File: src/rtl/traffic_pkg.sv
// rtl/traffic_pkg.sv - controller state encodings and default timing constants shared by the traffic blocks
package traffic_pkg;

    typedef enum logic [1:0] {
        ST_MG = 2'd0,
        ST_MY = 2'd1,
        ST_CG = 2'd2,
        ST_CY = 2'd3
    } tl_state_t;

    localparam int DEB_CYC_DEF = 1_000_000;
    localparam int SEC_CYC_DEF = 50_000_000;

endpackage

File: src/rtl/vehicle_detect_if.sv
// rtl/vehicle_detect_if.sv - sensor/state inputs and request/count outputs of the vehicle detector
interface vehicle_detect_if #(
    parameter int CNT_W = 8
);
    logic             sensor;
    logic [1:0]       state;
    logic             S;
    logic [CNT_W-1:0] car_cnt;
    logic             sensor_db;
    logic             evt;

    modport master (
        output sensor, state,
        input  S, car_cnt, sensor_db, evt
    );

    modport slave (
        input  sensor, state,
        output S, car_cnt, sensor_db, evt
    );
endinterface

File: src/rtl/sensor_debounce.sv
// rtl/sensor_debounce.sv - 2-flop synchroniser, stability debounce and accepted-rise pulse
module sensor_debounce
    import traffic_pkg::*;
#(
    parameter int DEB_CYC = DEB_CYC_DEF
) (
    input  logic clk,
    input  logic rst,
    input  logic raw,
    output logic level,
    output logic rise
);
    localparam int DW = $clog2(DEB_CYC + 1);

    logic          sync1;
    logic          sync2;
    logic          level_d;
    logic [DW-1:0] cnt;

    always_ff @(posedge clk or negedge rst) begin
        if (!rst) begin
            sync1   <= 1'b0;
            sync2   <= 1'b0;
            cnt     <= '0;
            level   <= 1'b0;
            level_d <= 1'b0;
            rise    <= 1'b0;
        end else begin
            sync1   <= raw;
            sync2   <= sync1;
            // Any sample agreeing with the accepted level restarts the stability window
            if (sync2 == level) begin
                cnt <= '0;
            end else if (cnt == DW'(DEB_CYC - 1)) begin
                level <= sync2;
                cnt   <= '0;
            end else begin
                cnt <= cnt + DW'(1);
            end
            level_d <= level;
            rise    <= level & ~level_d;
        end
    end
endmodule

File: src/rtl/vehicle_detect.sv
// rtl/vehicle_detect.sv - country-road vehicle counter and service request S
// Optional wait timeout forcing S after MAX_WAIT seconds: VD_WAIT_TIMEOUT_EN
module vehicle_detect
    import traffic_pkg::*;
#(
    parameter int DEB_CYC  = DEB_CYC_DEF,
    parameter int THRESH   = 1,
    parameter int CNT_W    = 8
`ifdef VD_WAIT_TIMEOUT_EN
    ,
    parameter int SEC_CYC  = SEC_CYC_DEF,
    parameter int MAX_WAIT = 30
`endif
) (
    input  logic             clk,
    input  logic             rst,
    vehicle_detect_if.slave  bus
);
    localparam logic [CNT_W:0] THRESH_V = (CNT_W + 1)'(THRESH);

    tl_state_t        st;
    logic             in_cg;
    logic             evt;
    logic             sensor_db;
    logic [CNT_W-1:0] cnt_q;
    logic             s_q;
    logic             s_next;

    assign st    = tl_state_t'(bus.state);
    assign in_cg = (st == ST_CG);

    sensor_debounce #(.DEB_CYC(DEB_CYC)) u_deb (
        .clk   (clk),
        .rst   (rst),
        .raw   (bus.sensor),
        .level (sensor_db),
        .rise  (evt)
    );

    // During country-green a detected pulse is a departing vehicle
    always_ff @(posedge clk or negedge rst) begin
        if (!rst) begin
            cnt_q <= '0;
        end else if (evt) begin
            if (in_cg) begin
                if (cnt_q != '0) cnt_q <= cnt_q - CNT_W'(1);
            end else begin
                if (cnt_q != {CNT_W{1'b1}}) cnt_q <= cnt_q + CNT_W'(1);
            end
        end
    end

`ifdef VD_WAIT_TIMEOUT_EN
    localparam int PW = $clog2(SEC_CYC + 1);
    localparam int WW = $clog2(MAX_WAIT + 1);

    logic [PW-1:0] presc;
    logic [WW-1:0] wait_sec;
    logic          timeout;

    assign timeout = (wait_sec == WW'(MAX_WAIT));

    always_ff @(posedge clk or negedge rst) begin
        if (!rst) begin
            presc    <= '0;
            wait_sec <= '0;
        end else if (in_cg || cnt_q == '0) begin
            presc    <= '0;
            wait_sec <= '0;
        end else if (!timeout) begin
            if (presc == PW'(SEC_CYC - 1)) begin
                presc    <= '0;
                wait_sec <= wait_sec + WW'(1);
            end else begin
                presc <= presc + PW'(1);
            end
        end
    end
`endif

    always_comb begin
        s_next = 1'b0;
        if (in_cg) begin
            s_next = (cnt_q != '0);
        end else begin
            s_next = ({1'b0, cnt_q} >= THRESH_V);
`ifdef VD_WAIT_TIMEOUT_EN
            s_next = s_next | timeout;
`endif
        end
    end

    always_ff @(posedge clk or negedge rst) begin
        if (!rst) s_q <= 1'b0;
        else      s_q <= s_next;
    end

    assign bus.S         = s_q;
    assign bus.car_cnt   = cnt_q;
    assign bus.sensor_db = sensor_db;
    assign bus.evt       = evt;
endmodule

File: src/flat_wrapper.sv
// flat-port wrapper written by rule: the top's interface ports become plain ports
module vehicle_detect_flat import traffic_pkg::*;
#(
    parameter int DEB_CYC  = DEB_CYC_DEF,
    parameter int THRESH   = 1,
    parameter int CNT_W    = 8

)
  (clk, rst, bus_sensor, bus_state, bus_S, bus_car_cnt, bus_sensor_db, bus_evt);
  vehicle_detect_if #(.CNT_W(CNT_W)) bus_i ();
  input  logic clk;
  input  logic rst;
  input wire logic [$bits(bus_i.sensor)-1:0] bus_sensor;
  input wire logic [$bits(bus_i.state)-1:0] bus_state;
  output wire logic [$bits(bus_i.S)-1:0] bus_S;
  output wire logic [$bits(bus_i.car_cnt)-1:0] bus_car_cnt;
  output wire logic [$bits(bus_i.sensor_db)-1:0] bus_sensor_db;
  output wire logic [$bits(bus_i.evt)-1:0] bus_evt;
  assign bus_i.sensor = bus_sensor;
  assign bus_i.state = bus_state;
  assign bus_S = bus_i.S;
  assign bus_car_cnt = bus_i.car_cnt;
  assign bus_sensor_db = bus_i.sensor_db;
  assign bus_evt = bus_i.evt;
  vehicle_detect #(.DEB_CYC(DEB_CYC), .THRESH(THRESH), .CNT_W(CNT_W)) u_core (.clk(clk), .rst(rst), .bus(bus_i));
endmodule
File: config.mk
export PLATFORM = ihp-sg13g2
export DESIGN_NAME = vehicle_detect_flat
export DESIGN_NICKNAME = d
export VERILOG_FILES = /design/src/rtl/traffic_pkg.sv /design/src/rtl/vehicle_detect_if.sv /design/src/rtl/sensor_debounce.sv /design/src/rtl/vehicle_detect.sv /design/src/flat_wrapper.sv
export SDC_FILE = /design/constraint.sdc
export NUM_CORES = 1
export LEC_CHECK = 0
export BUFFER_PORTS_ARGS = -buffer_cell sg13g2_buf_2
export CORE_MARGIN = 22
export CORE_UTILIZATION = 45
export DETAILED_ROUTE_END_ITERATION = 16
export GPL_TIMING_DRIVEN = 0
export PLACE_DENSITY = 0.65
export SETUP_SLACK_MARGIN = 0.1
export SLEW_MARGIN = 20
export SYNTH_ARGS = -nofsm -noshare
export SYNTH_HDL_FRONTEND = slang
export SYNTH_SLANG_ARGS = --single-unit
File: constraint.sdc
create_clock -name clk -period 2.1 [get_ports clk]
set_input_delay 0.315 -clock clk [delete_from_list [all_inputs] [get_ports clk]]
set_output_delay 0.315 -clock clk [all_outputs]
set_load 0.02 [all_outputs]
==> metrics, run 1 <==
GRT busiest layer Metal2; Leak slightly above 200 nW; Synth Warn # 1; Distinct cells, synth 25; PwrDens 378 nW/um^2; Final Util 51.3%; CP max-delay cell nand4_1; pre-CTS setup slack between 0.5 and 0.6 ns; Port Buffers 15; GR Layer Usage Metal4 0%; TAP cells 0; Clock Sinks 34; relative slew slack 83.9%; CP Cell Sequence nand4_1, nor2_1, nand4_1, nand2b_1, nor2_1; H-tree depth 3; Core Rows 21; TNS Setup 0 ns; Total GRT Usage under 10%; min-delay worst type in2reg; Area Growth Syn to Fin 12.3%; mapped cell area between 2000 and 3000 sq um; Die ar. about 15000 sq um; Metal3 usage approximately 6.3%; first-pass GRT wire length just over 7 mm; routing usage on Metal2 ~11%; final period utilization 70.2%; MaxCap Viol Count 0; number of max-fanout violations in the final report 0; Worst-Margin Slew around 0.40 ns; buffer levels on the longest clock path 2; Post-CTS Setup Inserts 0; synthesized instance count around 160; Hold-fix buffers, CTS 0; ant diodes 0; CP Data Arrival Time ~1.6 ns; DRT antenna net count 0; Starting Density about 46%; via count between 1000 and 1500; #FFs+latches synth 34; CP max FO 7; RePlAce Congestion around 0.51; drt pass-1 iters 4; Worst EP required ~2.2 ns; Die H 124 microns; PostCTS Resize Cnt 0; ranking of synthesized cells by area dfrbpq_1 57%, xnor2_1 7.0%, xor2_1 6.5%, nor2_1 6.0%, nand2_1 3.2%; slowest stage delay, CP roughly 0.30 ns; HPWL after DPL around 3.3 mm; final hold viol count 0; root buf cell buf_4; net count of the finished layout approximately 200; crit path capture type register; post-synthesis sequential area ratio 57.3%; Worst IR Drop VDD between 0.002 and 0.003 V; Clock Latency Late Sink 0.22 ns; clk_skew roughly 0.0055 ns; total CTS buffers 9; drt wl/cell 22.4 microns; vias per cell ~6; residual DRC count 0; die width roughly 120 microns; Core Box Area between 6000 and 7000 sq um; IO Pins 16; cell taking the most area after synthesis dfrbpq_1; clk slew on worst S/H paths around 0.040 ns; minimum clock period 1.47 ns; initial antenna violation count 0; total power ~0.0012 W; Worst Path Class, Setup reg2reg; post-route cell area 3260 sq um; RSZ-0062 raised after global routing no; share of cells above drive strength 1 between 10 and 15%; vias in the first global route around 1200; outcome finished clean; pins over their slew limit 0; Routed WL approximately 4.3 mm; Setup-failing EPs final 0; DR iter-0 viols 68; Mean Syn Cell Area around 19 sq um; Placed Area 3100 sq um; Synth Net Count approximately 160; largest net degree at the start of global routing 9; crit path launch type register; grt ovf 0; highest clock rate 678 MHz; TritonCTS clock tree built; final worst slack 0.626 ns; Yosys top cell area share roughly 57%
synth_stat cells:
library cell and count:
xor2_1 13, or3_1 1, dfrbpq_1 34, nand3b_1 1, or2_1 1, nor2_2 1
o21ai_1 6, nand4_1 7, a221oi_1 1, nor4_2 1, and4_1 3, nand2b_1 3
nand3_1 6, nand2_1 13, nor4_1 3, nor2b_1 1, a21oi_1 5, and2_1 3
or4_1 2, nor2_1 24, xnor2_1 14, nor3_1 3, inv_1 7, buf_1 2
mux2_1 1
final timing paths:
check | endpoint | slack (ns) | startpoint | cells after the start
worst max register to register | u_core.u_deb.cnt[14]$_DFF_PN0_ | 0.63 | u_core.u_deb.cnt[0]$_DFF_PN0_ | 5
worst min register to register | u_core.u_deb.sync2$_DFF_PN0_ | 0.20 | u_core.u_deb.sync1$_DFF_PN0_ | 0
worst min-delay path | u_core.u_deb.sync1$_DFF_PN0_ | 0.18 | bus_sensor | 1
max in group asynchronous | u_core.u_deb.cnt[12]$_DFF_PN0_ | 1.25 | rst | 4
min in group asynchronous | u_core.u_deb.cnt[18]$_DFF_PN0_ | 0.44 | rst | 2
worst max-delay path | u_core.u_deb.cnt[14]$_DFF_PN0_ | 0.63 | u_core.u_deb.cnt[0]$_DFF_PN0_ | 5
stage by stage:
step / hold WS (ns) / std cells
after global placement: 0.186 / 171
final: 0.182 / 194
after detailed placement: 0.190 / 179
after CTS: 0.172 / 194
after global routing: 0.156 / 194
after floorplan: 0.184 / 156
cells in the final DEF, fill, tap and decap left out, types with 3 or more instances in the layout:
master and n:
nand4_1 7, buf_1 10, nor4_1 3, o21ai_1 6, and2_1 3, xnor2_1 14, xor2_1 13, dfrbpq_1 34
buf_4 9, nand3_1 6, nor2_1 24, a21oi_1 5, nand2b_1 3, nor3_1 3, nand2_1 13, inv_1 13
buf_2 15, and4_1 3
flip-flops by register name, summed over array words and instances, names as in the netlist:
signal and count:
u_core.u_deb.sync2 1, u_core.bus.car_cnt 8, u_core.u_deb.cnt 20, u_core.u_deb.level_d 1, u_core.bus.S 1, u_core.u_deb.sync1 1
u_core.u_deb.rise 1, u_core.u_deb.level 1
worst max-delay path, delay by kind of cell (launching register included):
| family | cells | cell delay [ns] |
|---|---|---|
| flops | 1 | 0.23 |
| simple gates | 5 | 1.12 |
per-layer routing:
| layer | wire (microns) | part of all wire (%) |
|---|---|---|
| Metal5 | 0 | 0 |
| Metal3 | 1900 | 44 |
| Metal4 | 55 | 1.3 |
| Metal2 | 2390 | 55 |
power breakdown:
part / internal (W) / switching [W] / total [W]
sequential: 0.000875 / 0.00000826 / 0.000883
clock: 0.000165 / 0.000149 / 0.000315
combinational: 0.0000133 / 0.0000228 / 0.0000362
total: 0.00105 / 0.000180 / 0.00123
cell families (layout without fill, tap and decap cells):
family	Yosys count	after routing	share of synthesized area, %
flops	34	34	57.3
mux	1	1	0.625
xor+xnor	27	27	13.5
simple gates	73	73	22.8
buf+inv	9	47	1.81
compound gates	12	12	3.94
cell type report:
class,instances,area (sq um)
plain buffers,2,14.5
clock buffers,9,131
clock inverters,6,32.7
fillers,358,3100
inverters,7,38.1
multi-input cells,113,1190
flip-flops and latches,34,1670
repair buffers,23,194
Power figures use the tool's default switching activity.
==> run 2, diff against run 1 <==
Settings changed: PLACE_DENSITY 0.65 to 0.68.
Clock period 2.1 ns to 1.2 ns, I/O delays scaled along.
==> run 2 against run 1 <==
Clock-buffer cell count increased by 1. Core utilization increased by 4.3 points. Non-clock buffer count increased by 23. Largest cell class unchanged. Combinational power increased by 110%. Hold slack got worse by 0.14 ns. Critical path type unchanged. Sequential share of layout area decreased by 3.5 points.
==> metrics, run 2 (synthesis gave the netlist of run 1 again) <==
crit path capture type register; Comb power frac 3.5% (+0.6 points); initial antenna violation count 0 (unchanged); net count of the finished layout 218 (+12%); Total GRT Usage 4.46% (+0.28 points); residual DRC count 0 (unchanged); highest clock rate 875 MHz (+29%); IO Pins 16 (unchanged); slowest stage delay, CP 0.20 ns (-0.10 ns); Routed WL 4.83 mm (+11%); Crit path top cell by count nand4_1; Core Rows 21 (unchanged); Crit. path cell count 7 (+2); Worst Path Class, Setup reg2reg; R2R cell count 7 (+2); crit path from u_core.u_deb.cnt[0]$_DFF_PN0_; DR iter-0 viols 58 (-15%); RSZ-0062 raised after global routing yes; CP max-delay cell dfrbpq_2; final hold viol count 0 (unchanged); top layer in use Metal4; CP max FO 8 (+1); WL Metal2 2.71 mm (+13%); MaxCap Viol Count 0 (unchanged); RePlAce Congestion 0.493 (-4.2%); DRT antenna net count 0 (unchanged); die width 124 microns (unchanged); minimum clock period 1.14 ns (-0.331 ns); sequential share of power 70.4% (-1.2 points); final period utilization 95.3% (+25 points); clk_skew 0.00573 ns (+0.000242 ns); pre-CTS setup slack -0.270 ns (-0.854 ns); Worst-Margin Slew 0.237 ns (-0.168 ns); cell-internal power 0.00187 W (+77%); root buf cell buf_4; TritonCTS clock tree built; ant diodes 0 (unchanged); largest net degree at the start of global routing 9 (unchanged); reg-to-reg critical path endpoint u_core.u_deb.cnt[15]$_DFF_PN0_; drt wl/cell 22.1 microns (-1.1%); Worst R2R Setup Slack 0.06 ns (-0.57 ns); buffer levels on the longest clock path 2 (unchanged); area of the multi-input gates 1230 sq um (+3.4%); Final Util 55.6% (+4.3 points); Critical Path End u_core.u_deb.cnt[15]$_DFF_PN0_; clk slew on worst S/H paths 0.04 ns (about the same); CP top delay family simple AND/OR/NAND/NOR gates; total power 0.00220 W (+78%); RR Startpoint u_core.u_deb.cnt[0]$_DFF_PN0_; Worst IR Drop VDD 0.00529 V (+98%); max reg flops 20 (unchanged); DR WL Metal4 73 microns (+33%); Hold-fix buffers, CTS 0 (unchanged); TNS Setup 0 ns (unchanged); clock network power share 26.1% (+0.6 points); most frequent cells in the layout 29 x buf_1, 24 x dfrbpq_1, 23 x nor2_1, 17 x buf_2, 14 x xnor2_1; CP Data Arrival Time 1.24 ns (-0.33 ns); min-delay worst type in2reg; relative slew slack 90.5% (+6.7 points); Die ar. 15500 sq um (unchanged); Port Buffers 15 (unchanged); CP Cell Sequence nand4_1, buf_4, nor4_2, buf_8, nand4_1, xor2_1, nor2_1; final worst slack 0.0570 ns (-0.569 ns); crit path launch type register; Leak 194 nW (-6.9%); Hold WS 0.0437 ns (-0.138 ns); Die H 124 microns (unchanged); Area Growth Syn to Fin 21.8%; Largest Register u_core.u_deb.cnt; Worst EP required 1.30 ns (-0.90 ns); # fillers 342 (-4.5%); Setup-failing EPs final 0 (unchanged); Net Sw Frac 15.2% (+0.60 points); vias per cell 5.78 (-1.3%); Starting Density 45.7% (unchanged); grt ovf 0 (unchanged); share of cells above drive strength 1 22.0% (+8.6 points); Core Box Area 6360 sq um (unchanged); Worst Path Buf+Inv 2 (+2); H-tree depth 3 (unchanged); commonest non-fill, non-tap cell in the layout buf_1; total CTS buffers 9 (unchanged); HPWL after DPL 3.30 mm (+1.1%); vias in the first global route 1240 (+6.1%); FF/Latch Area 1680 sq um (+1.1%); Clock Sinks 34 (unchanged); number of max-fanout violations in the final report 0 (unchanged); drt pass-1 iters 4 (unchanged); first-pass GRT wire length 7.56 mm (+6.3%); Metal3 wire length 2.05 mm (+8.0%); pins over their slew limit 0 (unchanged); Clock Latency Late Sink 0.22 ns (about the same); P_sw 0.000335 W (+86%); via count 1259 (+11%); TAP cells 0 (unchanged); Hold Crit Depth 1 (unchanged); PwrDens 622 nW/um^2 (+64%); outcome finished clean
## run 2: cell count changes in the layout (fill, tap and decap cells not counted), sizes merged
| cell | previous run | this run |
|---|---|---|
| buf | 34 | 58 |
## run 2: per-layer routing
metal | up-vias | global-route usage [%]
Metal5 | - | 0
Metal3 | 10 | 6.41
Metal1 | 674 | -
Metal2 | 575 | 12.2
Metal4 | 0 | 0
## run 2: layout make-up
cell class,count,area share [%]
repair buffers,46,11.4
plain buffers,2,0.462
inverters,7,1.08
flip-flops and latches,34,47.6
clock inverters,6,0.923
multi-input cells,113,34.7
clock buffers,10,3.90
## run 2: stage by stage
| step | std cells | cell area, sq um |
|---|---|---|
| floorplan | 156 | 2930 |
| global placement | 171 | 3060 |
| detailed placement | 178 | 3120 |
| CTS | 201 | 3390 |
| global route | 218 | 3540 |
| finish | 218 | 3540 |
## run 2: power by group through the flow
| stage | clock (W) | sequential (W) | combinational, W |
|---|---|---|---|
| floorplan | 0 | 0.00157 | 0.0000239 |
| detailed placement | 0 | 0.00157 | 0.0000655 |
| global placement | 0 | 0.00157 | 0.0000572 |
| global route | 0.000644 | 0.00155 | 0.0000858 |
| CTS | 0.000594 | 0.00155 | 0.0000706 |
| finish | 0.000575 | 0.00155 | 0.0000772 |
## run 2: worst min-delay path by stage
stage                                       startpoint                           end  slack, ns
after floorplan           u_core.u_deb.sync1$_DFF_PN0_  u_core.u_deb.sync2$_DFF_PN0_       0.18
after global placement    u_core.u_deb.sync1$_DFF_PN0_  u_core.u_deb.sync2$_DFF_PN0_       0.19
after detailed placement  u_core.u_deb.sync1$_DFF_PN0_  u_core.u_deb.sync2$_DFF_PN0_       0.19
after CTS                                   bus_sensor  u_core.u_deb.sync1$_DFF_PN0_       0.03
after global routing                        bus_sensor  u_core.u_deb.sync1$_DFF_PN0_       0.02
final                                       bus_sensor  u_core.u_deb.sync1$_DFF_PN0_       0.04
## run 2: repair_timing
item                                    4_1_cts  5_1_grt
setup buffers                                 7       17
resized for setup                             3        7
pin swaps                                     5        9
cloned                                        0        0
endpoints found under the setup margin       22       18
==> run 3, diff against run 2 <==
Settings changed: PLACE_DENSITY 0.68 to 0.65.
Clock period 1.2 ns to 1.3 ns, I/O delays scaled along.
==> run 3 against run 2 <==
Cell count is 4.6% lower. Register-to-register slack improved by 0.097 ns. Largest cell class unchanged. Hold slack improved by 0.017 ns. Critical path type unchanged.
==> metrics, run 3 (synthesis gave the netlist of run 1 again) <==
minimum clock period 1.15 ns (+0.00330 ns); share of cells above drive strength 1 18.8% (-3.3 points); Die H 124 microns (unchanged); DR iter-0 viols 71 (+22%); drt wl/cell 23.2 microns (+4.5%); pins over their slew limit 0 (unchanged); Core Box Area 6360 sq um (unchanged); Core Rows 21 (unchanged); commonest non-fill, non-tap cell in the layout dfrbpq_1; highest clock rate 872 MHz (-0.29%); Setup-failing EPs final 0 (unchanged); DP Cell Count 179 (+0.56%); Final Util 53.9% (-1.7 points); initial antenna violation count 0 (unchanged); relative slew slack 90.8% (+0.27 points); pre-CTS setup slack -0.183 ns (+0.0876 ns); RePlAce Congestion 0.495 (+0.49%); root buf cell buf_4; TritonCTS clock tree built; largest net degree at the start of global routing 9 (unchanged); residual DRC count 0 (unchanged); TAP cells 0 (unchanged); Worst-Margin Slew 0.230 ns (-0.00671 ns); Total GRT Usage 4.62% (+0.16 points); crit path capture type register; MaxCap Viol Count 0 (unchanged); most frequent cells in the layout 29 x dfrbpq_1, 23 x nor2_1, 19 x buf_1, 18 x buf_2, 14 x xnor2_1; number of max-fanout violations in the final report 0 (unchanged); fin cells 208 (-4.6%); Hold-fix buffers, CTS 0 (unchanged); RSZ-0062 raised after global routing yes; grt ovf 0 (unchanged); Die ar. 15500 sq um (unchanged); total power 0.00201 W (-8.6%); max reg flops 20 (unchanged); ant diodes 0 (unchanged); CP Data Arrival Time 1.24 ns (about the same); first-pass GRT wire length 7.75 mm (+2.6%); vias in the first global route 1238 (-0.16%); Hold WS 0.0608 ns (+0.0171 ns); IO Pins 16 (unchanged); Area Growth Syn to Fin 18.0%; CP max FO 7 (-1); Worst IR Drop VDD 0.00730 V (+38%); Starting Density 45.7% (unchanged); final worst slack 0.154 ns (+0.0967 ns); R2R cell count 6 (-1); Clock Sinks 34 (unchanged); Worst R2R Setup Slack 0.15 ns (+0.10 ns); Worst EP required 1.40 ns (+0.10 ns); clk slew on worst S/H paths 0.04 ns (about the same); Clock Latency Late Sink 0.22 ns (about the same); HPWL after DPL 3.38 mm (+2.3%); net count of the finished layout 209 (-4.1%); Worst Path Class, Setup reg2reg; final hold viol count 0 (unchanged); clk_skew 0.00331 ns (-0.00242 ns); H-tree depth 3 (unchanged); final period utilization 88.2% (-7.1 points); crit path launch type register; Port Buffers 15 (unchanged); Routed WL 4.82 mm (-0.25%); Leak 195 nW (+0.71%); PwrDens 587 nW/um^2 (-5.6%); Largest Register u_core.u_deb.cnt; Hold Crit Depth 1 (unchanged); total CTS buffers 9 (unchanged); drt pass-1 iters 4 (unchanged); min-delay worst type in2reg; outcome finished clean; die width 124 microns (unchanged); DRT antenna net count 0 (unchanged); vias per cell 5.94 (+2.9%); via count 1236 (-1.8%); buffer levels on the longest clock path 2 (unchanged)
==> run 3: where the power goes <==
| part | total [W] | switching, W | internal [W] |
|---|---|---|---|
| sequential | 0.00143 | 0.0000131 | 0.00142 |
| combinational | 0.0000669 | 0.0000410 | 0.0000259 |
| clock | 0.000516 | 0.000249 | 0.000267 |
| total | 0.00201 | 0.000303 | 0.00171 |
==> run 3: stage by stage <==
step	area, sq um	TNS, ns
after floorplan	2900	0
after detailed placement	3100	-2.12
after global placement	3040	-0.961
after global routing	3430	0
after CTS	3330	0
final	3430	0
==> run 3: layout make-up <==
type                    count  area, sq um
multi-input cells         113         1210
plain buffers               2         14.5
flip-flops and latches     34         1670
inverters                   7         38.1
clock inverters             6         32.7
repair buffers             37          325
fillers                   366         2940
clock buffers               9          131
==> run 3: timing repair <==
item	4_1_cts	5_1_grt
pin swaps	2	4
setup buffers	6	8
gates resized for setup	1	8
setup endpoints to repair	19	19
==> run 3: path summary, 6_finish.rpt <==
check / startpoint / end
worst max register to register: u_core.bus.car_cnt[0]$_DFFE_PN0P_ / u_core.bus.car_cnt[5]$_DFFE_PN0P_
max in group asynchronous: rst / u_core.u_deb.cnt[0]$_DFF_PN0_
min in group asynchronous: rst / u_core.u_deb.rise$_DFF_PN0_
worst min register to register: u_core.u_deb.sync1$_DFF_PN0_ / u_core.u_deb.sync2$_DFF_PN0_
worst min-delay path: bus_sensor / u_core.u_deb.sync1$_DFF_PN0_
worst max-delay path: u_core.bus.car_cnt[0]$_DFFE_PN0P_ / u_core.bus.car_cnt[5]$_DFFE_PN0P_
==> run 3: per-layer routing <==
layer / up-vias / global-route usage, % / wire [microns]
Metal5: - / 0 / 0
Metal4: 0 / 0 / 99
Metal3: 22 / 6.62 / 1920
Metal2: 559 / 12.6 / 2800
Metal1: 655 / - / -
==> run 3: worst max-delay path, cell delays in order, from the launching register on <==
cell      delay [ns]
dfrbpq_1        0.26
and4_1          0.17
and4_1          0.21
a221oi_1        0.11
buf_4           0.12
o21ai_1         0.05
xnor2_1         0.11
